--- src/rtl/pe_st_unit_flow_control.sv ---
// Store-side memory unit flow control for a PE.
// Captures one store per instruction into a FIFO and drains it to data memory.
module pe_st_unit_flow_control #(
  parameter int DATA_W     = 32,
  parameter int ADDR_W     = 10,
  parameter int FIFO_DEPTH = 4
) (
  input  logic                          clk,
  input  logic                          rst,
  input  logic                          st_en,
  input  logic [ADDR_W-1:0]             st_addr,
  input  logic                          instr_done,
  input  logic                          func_unit_rdy,
  input  logic [DATA_W-1:0]             func_unit_data,
  output logic                          memory_unit_rdy,
  output logic                          mem_wr_req,
  output logic [ADDR_W-1:0]             mem_wr_addr,
  output logic [DATA_W-1:0]             mem_wr_data,
  input  logic                          mem_wr_gnt,
  output logic [$clog2(FIFO_DEPTH):0]   st_occupancy,
  output logic                          st_idle
);

  localparam int PW = $clog2(FIFO_DEPTH);
  localparam int CW = PW + 1;

  logic [PW-1:0]     wr_ptr;
  logic [PW-1:0]     rd_ptr;
  logic [CW-1:0]     count;
  logic              captured;
  logic              full;
  logic              empty;
  logic              push;
  logic              pop;
  logic [ADDR_W-1:0] addr_q [FIFO_DEPTH];
  logic [DATA_W-1:0] data_q [FIFO_DEPTH];

  // Handshake decode; full only looks at the registered count
  always_comb begin
    full  = (count == CW'(FIFO_DEPTH));
    empty = (count == '0);
    push  = st_en & func_unit_rdy & ~captured & ~full;
    pop   = ~empty & mem_wr_gnt;
  end

  // One capture per instruction; retire clears the guard
  always_ff @(posedge clk or negedge rst) begin
    if (!rst) begin
      captured <= 1'b0;
    end else if (instr_done) begin
      captured <= 1'b0;
    end else if (push) begin
      captured <= 1'b1;
    end
  end

  // Queue storage written at the tail
  always_ff @(posedge clk or negedge rst) begin
    if (!rst) begin
      for (int i = 0; i < FIFO_DEPTH; i++) begin
        addr_q[i] <= '0;
        data_q[i] <= '0;
      end
    end else if (push) begin
      addr_q[wr_ptr] <= st_addr;
      data_q[wr_ptr] <= func_unit_data;
    end
  end

  // Circular pointers wrap naturally at power-of-two depth
  always_ff @(posedge clk or negedge rst) begin
    if (!rst) begin
      wr_ptr <= '0;
      rd_ptr <= '0;
    end else begin
      if (push) wr_ptr <= wr_ptr + PW'(1);
      if (pop)  rd_ptr <= rd_ptr + PW'(1);
    end
  end

  // Occupancy tracks push/pop balance
  always_ff @(posedge clk or negedge rst) begin
    if (!rst) begin
      count <= '0;
    end else begin
      unique case ({push, pop})
        2'b10:   count <= count + CW'(1);
        2'b01:   count <= count - CW'(1);
        default: count <= count;
      endcase
    end
  end

  // Head of queue drives the memory write port
  always_comb begin
    memory_unit_rdy = push;
    mem_wr_req      = ~empty;
    mem_wr_addr     = addr_q[rd_ptr];
    mem_wr_data     = data_q[rd_ptr];
    st_occupancy    = count;
    st_idle         = empty & ~push;
  end

  a_rdy_src: assert property (@(posedge clk) disable iff (!rst)
    memory_unit_rdy |-> (st_en & func_unit_rdy));

  a_req_hold: assert property (@(posedge clk) disable iff (!rst)
    (mem_wr_req & ~pop) |=> mem_wr_req);

  a_occ_max: assert property (@(posedge clk) disable iff (!rst)
    st_occupancy <= CW'(FIFO_DEPTH));

endmodule
--- config.mk ---
export PLATFORM = ihp-sg13g2
export DESIGN_NAME = pe_st_unit_flow_control
export DESIGN_NICKNAME = d
export VERILOG_FILES = /design/src/rtl/pe_st_unit_flow_control.sv
export SDC_FILE = /design/constraint.sdc
export NUM_CORES = 1
export LEC_CHECK = 0
export BUFFER_PORTS_ARGS = -buffer_cell sg13g2_buf_2
export CORE_ASPECT_RATIO = 2
export CORE_MARGIN = 22
export CORE_UTILIZATION = 62
export DETAILED_ROUTE_END_ITERATION = 16
export GPL_ROUTABILITY_DRIVEN = 1
export PLACE_DENSITY = 0.87
export SYNTH_ARGS = -nofsm -noshare
export SYNTH_HDL_FRONTEND = slang
export SYNTH_SLANG_ARGS = --single-unit
--- constraint.sdc ---
create_clock -name clk -period 3.4 [get_ports clk]
set_clock_uncertainty 0.15 [all_clocks]
set_input_delay 0.17 -clock clk [delete_from_list [all_inputs] [get_ports clk]]
set_output_delay 0.17 -clock clk [all_outputs]
set_load 0.05 [all_outputs]
[After elaboration in Yosys (flattened, before gate mapping)]
Cells that the tools add are included.
Storage, ports and cells
  register bits: 176
  bits of input ports: 48
  output and inout port bits: 48
  word-level logic and storage cells: 52
Operators by class
  add/sub/neg operators: 4
  magnitude comparators: 3
  equality and inequality tests: 3
  mux-type cells: 15
  bitwise operators: 11
  reduce and logical (&&, ||, !) cells: 4
Operators by type and width (count)
  $bwmux 128: 1
  $mux 32: 3
  $bmux 32 s2: 1
  $demux 32 s2: 1
  $bwmux 40: 1
  $mux 10: 3
  $bmux 10 s2: 1
  $demux 10 s2: 1
  $ge 3x3->1 const B: 2
  $not 2->3: 2
  $pmux 3 s2: 1
  $and 1x1->1: 5
  $add 2x1->2 const B: 2
  $not 1->1: 4
  $reduce_bool 2->1: 2
  $add 3x1->3 const B: 1
  $eq 3x3->1 const B: 1
  $logic_not 3->1: 1
  $lt 3x1->1 const B: 1
  $sub 3x1->3 const B: 1
  $eq 2x1->1 const B: 1
  $eq 2x2->1 const B: 1
  $mux 1: 2
  $logic_and 1x1->1: 1

[Depth between registers and ports, before layout]
Gate-level depths: netlist of the first run.
  depth in word-level cells: 6
  mapped depth: 8
  mapped depth without buffers: 4

[Worst setup path after synthesis of the first run]
OpenSTA, ideal clock, no wires.
  path type: register -> output
  from: register count[1] (netlist: st_occupancy[1])
  to: output port st_idle
  arrival time: 1.126 ns
  required time: 3.080 ns
  slack: 1.954 ns
  cell stages (with the launch flop): 5
  path buffers: 2
  path through: dfrbpq_1 buf_2 or3_1 buf_1 nor2b_1
Between the ends
  cells in the longest elaborated chain, start to end: 5
  elaborated cells on any way between the ends: 6
  classes of those cells: eq/ne (1); bitwise (4); reduce/logical (1)
RTL lines
  start: declaration: RTL line 29  | logic [CW-1:0] count;
  start signal: assignment: RTL line 87  | 2'b10: count <= count + CW'(1);
  start signal: assignment: RTL line 88  | 2'b01: count <= count - CW'(1);
  start signal: assignment: RTL line 89  | default: count <= count;
  $eq 3x3->1: RTL line 40  | full = (count == CW'(FIFO_DEPTH));
  $not 1->1: RTL line 42  | push = st_en & func_unit_rdy & ~captured & ~full;
  $and 1x1->1: RTL line 42
  $not 1->1: RTL line 101  | st_idle = empty & ~push;
  $and 1x1->1 *: RTL line 101
  end: declaration: RTL line 21  | output logic st_idle
Mark *: on every way between the ends. The rest lies on a longest branch, timed or not.

[Worst setup path after layout of the first run]
  from: register rd_ptr[0]
  to: output port mem_wr_data[6]
Between the ends
  cells in the longest elaborated chain, start to end: 4
RTL lines
  start: declaration: RTL line 28  | logic [PW-1:0] rd_ptr;
  start signal: assignment: RTL line 77  | if (pop) rd_ptr <= rd_ptr + PW'(1);
  $not 2->3 (not written as such): RTL line 99  | mem_wr_data = data_q[rd_ptr];
  $bmux 32 s2: RTL line 99
  $mux 32 (not written as such) (2 in series): RTL line 99
  end: declaration: RTL line 18  | output logic [DATA_W-1:0] mem_wr_data,
No other way between the ends. The select of a mux whose other input is x is not followed.

==> metrics.md, run 1 <==
| Metric | Value |
|---|---|
| Layout area overhead | 20.1% |
| Metal2 Track Usage GR | 0.243 |
| Multi-input gate area | 0.00500 sq mm |
| Slew headroom | 0.802 |
| Well Taps | 0 |
| Critical path buffers and inverters | 3 |
| First-pass GRT wire length | 39700 microns |
| Post-synthesis area per instance | 31.6 sq um |
| Logic pwr share | 0.313 |
| Post-Synthesis Cells | 456 |
| Yosys warning count | 1 |
| Critical path fanouts, max | 8 |
| # setup viols final | 0 |
| Max H-tree Level | 5 |
| Vias per inst | 6.79 |
| Commonest cells after routing, fill and taps aside | dfrbpq_1, mux2_1, buf_2 |
| Final ANT Viol Nets | 0 |
| Switching Share | 0.271 |
| GRT overflow | 0 |
| Site Rows | 56 |
| Initial antenna violation count | 0 |
| Seq cells post-synth | 176 |
| Critical path's largest stage delay | between 0.3 and 0.4 ns |
| Worst Path Arrival | 1.84 ns |
| Leak | 513 nW |
| Initial drt markers | 214 |
| Initial Util | 0.632 |
| Cell taking the most area after synthesis | dfrbpq_1 |
| Nets | just over 700 |
| # resized after CTS | 0 |
| Synth top area cells | dfrbpq_1, mux2_1, mux4_1 |
| Clk network pwr share | 0.214 |
| Unique masters post-synth | 25 |
| Largest net degree at the start of global routing | 17 |
| Final hold violations | 0 |
| Violated checks | fanout limit |
| Top delay family on crit path | buffers and inverters |
| Final Max Slew Viols | 0 |
| Gr usage total | 0.0889 |
| Synthesized cell area | 0.0144 sq mm |
| Max-fanout violation count | 1 |
| Clock Latency Late Sink | 0.37 ns |
| Worst vdd ir | 5590 uV |
| Die ar. | between 0.03 and 0.04 sq mm |
| CP Capture Type | primary output |
| GRT Metal4 Usage | 0.00381 |
| # diodes | 0 |
| First-pass detailed-route iteration total | 4 |
| Post-synth top area share | 0.599 |
| Sequential power share | 0.473 |
| Worst setup margin | between 1 and 1.5 ns |
| Commonest non-fill, non-tap cell in the layout | dfrbpq_1 |
| PD cells | 561 mW/mm^2 |
| Cell mode on critical path | buf_1 |
| Die Span Y | 259 microns |
| Final worst-path cycle share | 0.637 |
| Drt drc | 0 |
| Setup TNS | 0 ns |
| Sw power | roughly 2.6 mW |
| I/O pin count | 96 |
| Post-synthesis sequential area ratio | 0.599 |
| Hold/Removal Path Class | input pin to register |
| Area of the core | 0.0228 sq mm |
| CP Class | register to primary output |
| Average wire per standard cell | 36.6 microns |
| Fill cells | 784 |
| Clock Tree Buf Depth | 3 |
| Clock-pin slew on the worst setup and hold paths | 0.03 ns |
| Share of post-route cells with drive strength above 1 | 0.212 |
| Postcts setup bufs | 0 |
| Power Internal | 7.07 mW |
| Max-Cap Viols | 0 |
| Via Count | 4684 |
| Critical path, cell by cell | buf_1, buf_1, mux4_1, buf_2 |
| Status | complete, but fails checks |
| FMAX | 462 MHz |
| CTS Sinks | 176 |
| Final GP Congestion | between 0.5 and 0.6 |
| Critical Path RT | 3.08 ns |
| HPWL Detailed | 18500 microns |
| Vias in the first global route | 5269 |
| Register area | 0.00862 sq mm |
| Die W | 152 microns |
| IO Port Bufs | 95 |
| Total Wirelength | between 20000 and 30000 microns |
| Total CTS buffers | 49 |
| Min Clock Period, post-route | roughly 2.2 ns |
| Root buf cell | buf_8 |
| Slowest CP cell | buf_1 |
| Synthesized Nets | 504 |
| CP Launch Type | register |
| GR peak layer | Metal2 |
| Metal3 Use GR | 0.124 |
| CTS tree | done |
| Worst Tran Pin Value | a little under 0.5 ns |
| RSZ-0062 raised after global routing | no |
| Pre-CTS setup slack | 1.40 ns |
per-stage QoR:
stage	total power [mW]	utilization	cells	area [sq um]	hold WS (ns)
after floorplan	6.85	-	456	14400	0.0759
after global placement	7.53	0.658	580	15000	0.140
after detailed placement	7.62	0.658	580	15000	0.143
after CTS	9.76	0.760	690	17300	0.0187
after global routing	10.1	0.760	690	17300	0.0315
final	9.71	0.760	690	17300	0.0417
registers in the layout, summed over array words and instances, names as in the netlist:
name / count
data_q: 128
addr_q: 40
st_occupancy: 3
rd_ptr: 2
wr_ptr: 2
captured: 1
worst paths after layout:
path	start	slack (ns)	depth (start not counted)	end
max in group asynchronous	rst	1.82	6	data_q[34]
min	func_unit_rdy	0.04	4	st_occupancy[1]
max reg2reg	captured	1.44	6	data_q[37]
max	rd_ptr[0]	1.24	4	mem_wr_data[6]
min reg2reg	data_q[66]	0.16	1	data_q[66]
min in group asynchronous	rst	0.27	2	data_q[73]
routing by layer:
| metal | up-vias | routed length [microns] |
|---|---|---|
| Metal4 | 3 | 419 |
| Metal3 | 59 | 10200 |
| Metal2 | 2279 | 14700 |
| Metal1 | 2343 | - |
| Metal5 | - | 16 |
synthesized netlist by cell type, drive strengths merged:
library cell and number:
nor2b 1, xnor2 4, and3 1, or3 2, mux2 169, nand3 2
nand3b 3, nand2b 1, nor3 1, and4 1, dfrbpq 176, and2 1
a21oi 4, nand2 4, buf 36, nor2 5, mux4 42, xor2 1
a22oi 1, inv 1
final cells by class:
cell class / count / area share
clock buffer: 49 / 0.0870
clock inverter: 16 / 0.00504
inverter: 1 / 0.000315
multi-input combinational: 243 / 0.289
sequential: 176 / 0.499
timing repair buffer: 205 / 0.120
worst register-to-register path: cells and delay by family, from the launching register on:
kind            cells  stage delay [ns]
compound gates      1             0.17
mux                 1             0.18
flops               1             0.17
buf+inv             2             0.49
simple gates        2             0.68
cell families after synthesis:
logic type / count (synthesis) / share of synthesized area
multiplexers: 211 / 0.324
flip-flops: 176 / 0.599
buffers and inverters: 37 / 0.0533
AND/OR/NAND/NOR: 22 / 0.0146
AO/OA/AOI/OAI: 5 / 0.00365
XOR/XNOR: 5 / 0.00504
repair_timing:
item	4_1_cts	5_1_grt
hold buffers	45	0
endpoints found under the setup margin	0	0
hold endpoints to repair	180	0
power by group through the flow:
stage	Combinational (mW)	Clock, mW	Sequential, mW
after global placement	2.97	0	4.56
after detailed placement	3.00	0	4.61
after global routing	3.21	2.17	4.67
after CTS	3.07	2.08	4.60
final	3.04	2.07	4.59
after floorplan	2.40	0	4.45
Note: power is estimated with default switching activity, not from simulation.
==> run 2: changes to the inputs <==
--- a/config.mk
+++ b/config.mk
@@ -8,10 +8,10 @@
 export BUFFER_PORTS_ARGS = -buffer_cell sg13g2_buf_2
 export CORE_ASPECT_RATIO = 2
 export CORE_MARGIN = 22
-export CORE_UTILIZATION = 62
+export CORE_UTILIZATION = 52
 export DETAILED_ROUTE_END_ITERATION = 16
 export GPL_ROUTABILITY_DRIVEN = 1
-export PLACE_DENSITY = 0.87
+export PLACE_DENSITY = 0.78
 export SYNTH_ARGS = -nofsm -noshare
 export SYNTH_HDL_FRONTEND = slang
 export SYNTH_SLANG_ARGS = --single-unit
==> constraint.sdc (replaced) <==
create_clock -name clk -period 1.8 [get_ports clk]
set_clock_uncertainty 0.15 [all_clocks]
set_input_delay 0.09 -clock clk [delete_from_list [all_inputs] [get_ports clk]]
set_output_delay 0.09 -clock clk [all_outputs]
set_load 0.05 [all_outputs]
==> metrics.md, run 2 (synthesis gave the netlist of run 1 again) <==
| Metric | Value |
|---|---|
| I/O pin count | 96 (unchanged) |
| Gr usage total | 0.0756 (-0.0134) |
| Metal3 Use GR | 0.123 (-0.000518) |
| Hold/Removal Path Class | input pin to register |
| GRT overflow | 0 (unchanged) |
| PD cells | 1050 mW/mm^2 (+87%) |
| Register area | 0.00862 sq mm (unchanged) |
| Initial Util | 0.524 (-0.108) |
| CTS Sinks | 176 (unchanged) |
| Worst vdd ir | 17300 uV (+210%) |
| Biggest register | data_q |
| Area of the core | 0.0274 sq mm (+21%) |
| Clock Latency Late Sink | 0.38 ns (about the same) |
| Max-fanout violation count | 1 (unchanged) |
| Leak | 797 nW (+55%) |
| Initial drt markers | 226 (+5.6%) |
| Root buf cell | buf_8 |
| CP Launch Type | register |
| Worst Path Arrival | 1.43 ns (-0.41 ns) |
| Dpl cell area | 0.0151 sq mm (+0.74%) |
| Site Rows | 62 (+11%) |
| Nets | 738 (+1.9%) |
| Metal2 Track Usage GR | 0.186 (-0.0575) |
| Clock-pin slew on the worst setup and hold paths | 0.03 ns (about the same) |
| Final Max Slew Viols | 0 (unchanged) |
| CP Capture Type | primary output |
| Multi-input gate area | 0.00500 sq mm (unchanged) |
| Well Taps | 0 (unchanged) |
| First-pass detailed-route iteration total | 4 (unchanged) |
| Total CTS buffers | 49 (unchanged) |
| Via Count | 4558 (-2.7%) |
| Top Registers | data_q: 128 flops, addr_q: 40 flops, st_occupancy: 3 flops |
| Vias per inst | 6.47 (-4.6%) |
| Total power | 18.3 mW (+88%) |
| Fill cells | 1158 (+48%) |
| Drt drc | 0 (unchanged) |
| CTS tree | done |
| Worst setup margin | 0.128 ns (-1.11 ns) |
| Clock Tree Buf Depth | 3 (unchanged) |
| Min Clock Period, post-route | roughly 1.7 ns |
| Final GP Congestion | 0.551 (-3.1%) |
| Die Span Y | 279 microns (+7.6%) |
| GRT Metal4 Usage | 0 (-0.00381) |
| Die W | 162 microns (+6.5%) |
| # setup viols final | 0 (unchanged) |
| RSZ-0062 raised after global routing | no |
| Final ANT Viol Nets | 0 (unchanged) |
| IO Port Bufs | 95 (unchanged) |
| Final worst-path cycle share | 0.929 |
| Initial antenna violation count | 0 (unchanged) |
| Critical path fanouts, max | 7 (-1) |
| Final Cell Area | 0.0175 sq mm (+0.92%) |
| Die ar. | 0.0451 sq mm (+15%) |
| Vias in the first global route | 5237 (-0.61%) |
| Max H-tree Level | 5 (unchanged) |
| Largest register FFs | 128 (unchanged) |
| # diodes | 0 (unchanged) |
| Commonest cells after routing, fill and taps aside | dfrbpq_1, mux2_1, buf_2 |
| CP Class | register to primary output |
| Max-Cap Viols | 0 (unchanged) |
| Pre-CTS setup slack | 0.262 ns (-1.14 ns) |
| Total Wirelength | 24400 microns (-3.6%) |
| HPWL Detailed | 17100 microns (-7.1%) |
| Commonest non-fill, non-tap cell in the layout | dfrbpq_1 |
| Final hold violations | 0 (unchanged) |
| Setup TNS | 0 ns (unchanged) |
| FMAX | 598 MHz |
| Critical Path RT | 1.56 ns (-1.52 ns) |
| Status | complete, but fails checks |
| Largest net degree at the start of global routing | 17 (unchanged) |
| Average wire per standard cell | 34.6 microns (-5.5%) |
| Violated checks | fanout limit |
| # resized after CTS | 0 (unchanged) |
| Hold WS | 0.0565 ns (+0.0147 ns) |
| GR peak layer | Metal2 |
| Slew headroom | 0.875 (+0.0725) |
| Postcts setup bufs | 0 (unchanged) |
| Layout area overhead | 21.3% |
| Worst Tran Pin Value | 0.314 ns (-0.182 ns) |
| First-pass GRT wire length | 38000 microns (-4.3%) |
| Share of post-route cells with drive strength above 1 | 0.232 (+0.0199) |
[run 2: cell type report]
cell class / instances / share of cell area
repair buffers: 219 / 0.128
flip-flops and latches: 176 / 0.494
clock inverters: 16 / 0.00499
clock buffers: 49 / 0.0862
inverters: 1 / 0.000312
multi-input cells: 243 / 0.287
[run 2: per-stage QoR]
step,utilization,std cells
6_report,0.636,704
5_1_grt,0.636,704
4_1_cts,0.636,704
3_5_place_dp,0.549,591
3_3_place_gp,0.549,591
2_1_floorplan,-,456
[run 2: critical path: stages, from the launching register on]
cell      delay [ns]
dfrbpq_1        0.27
buf_1           0.31
mux4_1          0.32
buf_2           0.15
[run 2: timing repair]
item / in CTS / in global routing
endpoints found under the setup margin: 0 / 0
hold endpoints to repair: 184 / 0
hold buffers: 48 / 0
[run 2: report_power, final]
part,switching (mW),internal (mW)
sequential,0.725,7.92
combinational,2.91,2.80
clock,1.27,2.66
total,4.91,13.4
[run 2: worst paths after layout]
check / from / to / slack (ns) / cells past startpoint
setup / recovery: rd_ptr[0] / mem_wr_data[28] / 0.13 / 3
hold / removal: instr_done / captured / 0.06 / 3
setup reg to reg: captured / data_q[0] / 0.29 / 5
hold reg to reg: data_q[51] / data_q[51] / 0.17 / 1
max in group asynchronous: rst / data_q[122] / 0.68 / 5
min in group asynchronous: rst / addr_q[31] / 0.32 / 3
[run 2: metal layers]
metal / up-vias / wire length (microns)
Metal1: 2369 / -
Metal2: 2148 / 12700
Metal3: 41 / 11500
Metal4: 0 / 204
Metal5: - / 0
==> run 3: changes to the inputs <==
--- a/config.mk
+++ b/config.mk
@@ -11,6 +11,7 @@
 export CORE_UTILIZATION = 52
 export DETAILED_ROUTE_END_ITERATION = 16
 export GPL_ROUTABILITY_DRIVEN = 1
+export HOLD_SLACK_MARGIN = 0.12
 export PLACE_DENSITY = 0.78
 export SYNTH_ARGS = -nofsm -noshare
 export SYNTH_HDL_FRONTEND = slang
==> metrics.md, run 3 (synthesis gave the netlist of run 1 again) <==
| Metric | Value |
|---|---|
| Violated checks | fanout limit |
| Share of post-route cells with drive strength above 1 | 0.230 (-0.00131) |
| First-pass detailed-route iteration total | 4 (unchanged) |
| Postcts setup bufs | 0 (unchanged) |
| Top Registers | data_q: 128 flops, addr_q: 40 flops, st_occupancy: 3 flops |
| Layout area overhead | 21.7% |
| DR WL Metal4 | 410 microns (+100%) |
| CTS tree | done |
| GRT overflow | 0 (unchanged) |
| CTS Sinks | 176 (unchanged) |
| Area of the core | 0.0274 sq mm (unchanged) |
| Root buf cell | buf_8 |
| Min Clock Period, post-route | 1.68 ns (+0.0125 ns) |
| Worst setup margin | 0.116 ns (-0.0125 ns) |
| Average wire per standard cell | 34.5 microns (-0.28%) |
| Slew headroom | 0.874 (-0.00109) |
| FMAX | 594 MHz (-0.74%) |
| CP Launch Type | register |
| FF-to-FF Start | captured |
| I/O pin count | 96 (unchanged) |
| Critical path's largest stage delay | 0.32 ns (about the same) |
| Total Wirelength | 24400 microns (+0.28%) |
| Critical path, cell by cell | buf_1, mux4_1, buf_2 |
| Hold/Removal Path Class | input pin to register |
| Worst vdd ir | 17400 uV (about the same) |
| CP Capture Type | primary output |
| Min-delay src | func_unit_data[17] |
| Pre-CTS setup slack | 0.262 ns (unchanged) |
| RSZ-0062 raised after global routing | no |
| Clock Latency Late Sink | 0.38 ns (about the same) |
| Critical path fanouts, max | 7 (unchanged) |
| Vias in the first global route | 5218 (-0.36%) |
| Initial drt markers | 217 (-4.0%) |
| Metal3 WL | 11300 microns (-1.1%) |
| Critical path buffers and inverters | 2 (unchanged) |
| Biggest register | data_q |
| Nets | 742 (+0.54%) |
| Slowest CP cell | mux4_1 |
| Initial antenna violation count | 0 (unchanged) |
| Final ANT Viol Nets | 0 (unchanged) |
| HPWL Detailed | 17100 microns (unchanged) |
| Final Max Slew Viols | 0 (unchanged) |
| Site Rows | 62 (unchanged) |
| Gr usage total | 0.0758 (+0.000199) |
| Metal2 Wirelength | 12700 microns (about the same) |
| Setup TNS | 0 ns (unchanged) |
| Max-Cap Viols | 0 (unchanged) |
| Drt drc | 0 (unchanged) |
| Die W | 162 microns (unchanged) |
| # diodes | 0 (unchanged) |
| Well Taps | 0 (unchanged) |
| Max-fanout violation count | 1 (unchanged) |
| Largest register FFs | 128 (unchanged) |
| First-pass GRT wire length | 38100 microns (+0.19%) |
| Worst Tran Pin Value | 0.317 ns (+0.00273 ns) |
| Top delay family on crit path | buffers and inverters |
| Commonest non-fill, non-tap cell in the layout | dfrbpq_1 |
| CP Class | register to primary output |
| Die Span Y | 279 microns (unchanged) |
| Clock-pin slew on the worst setup and hold paths | 0.03 ns (about the same) |
| Final worst-path cycle share | 0.936 (+0.00695) |
| Die ar. | 0.0451 sq mm (unchanged) |
| Leak | 794 nW (-0.39%) |
| Worst Path Arrival | 1.44 ns (about the same) |
| Commonest cells after routing, fill and taps aside | dfrbpq_1, mux2_1, buf_2 |
| Initial Util | 0.524 (unchanged) |
| Critical Path RT | 1.56 ns (about the same) |
| Largest net degree at the start of global routing | 17 (unchanged) |
| Total CTS buffers | 49 (unchanged) |
| Max H-tree Level | 5 (unchanged) |
| Vias per inst | 6.44 (-0.52%) |
| Clock Tree Buf Depth | 3 (unchanged) |
| Final GP Congestion | 0.551 (unchanged) |
| Final hold violations | 0 (unchanged) |
| Max layer used | Metal4 |
| IO Port Bufs | 95 (unchanged) |
| PD cells | 1040 mW/mm^2 (-0.38%) |
| CP Launch Point | rd_ptr[0] |
| Via Count | 4560 (+0.044%) |
| Status | complete, but fails checks |
| # setup viols final | 0 (unchanged) |
==> run 3: metrics by stage <==
| stage | utilization | total power, mW | instance area, sq um | cells | hold slack [ns] |
|---|---|---|---|---|---|
| after floorplan | - | 12.9 | 14400 | 456 | -0.00415 |
| after global placement | 0.549 | 14.2 | 15100 | 591 | 0.0577 |
| after detailed placement | 0.549 | 14.3 | 15100 | 591 | 0.0601 |
| after CTS | 0.636 | 18.4 | 17500 | 705 | 0.128 |
| after global routing | 0.638 | 19.0 | 17500 | 708 | 0.123 |
| final | 0.638 | 18.3 | 17500 | 708 | 0.147 |
==> run 3: worst paths after layout <==
kind	slack, ns	cells past startpoint	to
min	0.15	3	data_q[17]
max	0.12	3	mem_wr_data[28]
min in group asynchronous	0.32	3	addr_q[31]
min reg2reg	0.16	1	data_q[27]
max in group asynchronous	0.67	5	data_q[88]
max reg2reg	0.23	5	data_q[0]
==> run 3: area by class of cell <==
type                            count  area, sq um
Inverter                            1         5.44
Multi-Input combinational cell    243         5000
Timing Repair Buffer              223         2300
Fill cell                        1156         9930
Clock inverter                     16         87.1
Clock buffer                       49         1500
Sequential cell                   176         8620
==> run 3: timing repair <==
item	in CTS	in global routing
hold buffers	49	3
endpoints found under the hold margin	202	4
resized for setup	0	0
==> run 3: routing by layer <==
layer	vias up	track usage
Metal5	-	0
Metal4	0	0.000408
Metal3	73	0.123
Metal2	2109	0.187
Metal1	2378	-
==> run 3: where the power goes <==
group	internal (mW)	switching [mW]
clock	2.66	1.27
sequential	7.92	0.720
combinational	2.80	2.92
total	13.4	4.91
==> run 3: worst reg2reg max path: cells and delay by family (launching register included) <==
kind	cells	stage delay, ns
buf+inv	1	0.26
compound gates	1	0.17
flops	1	0.18
mux	1	0.21
simple gates	2	0.47
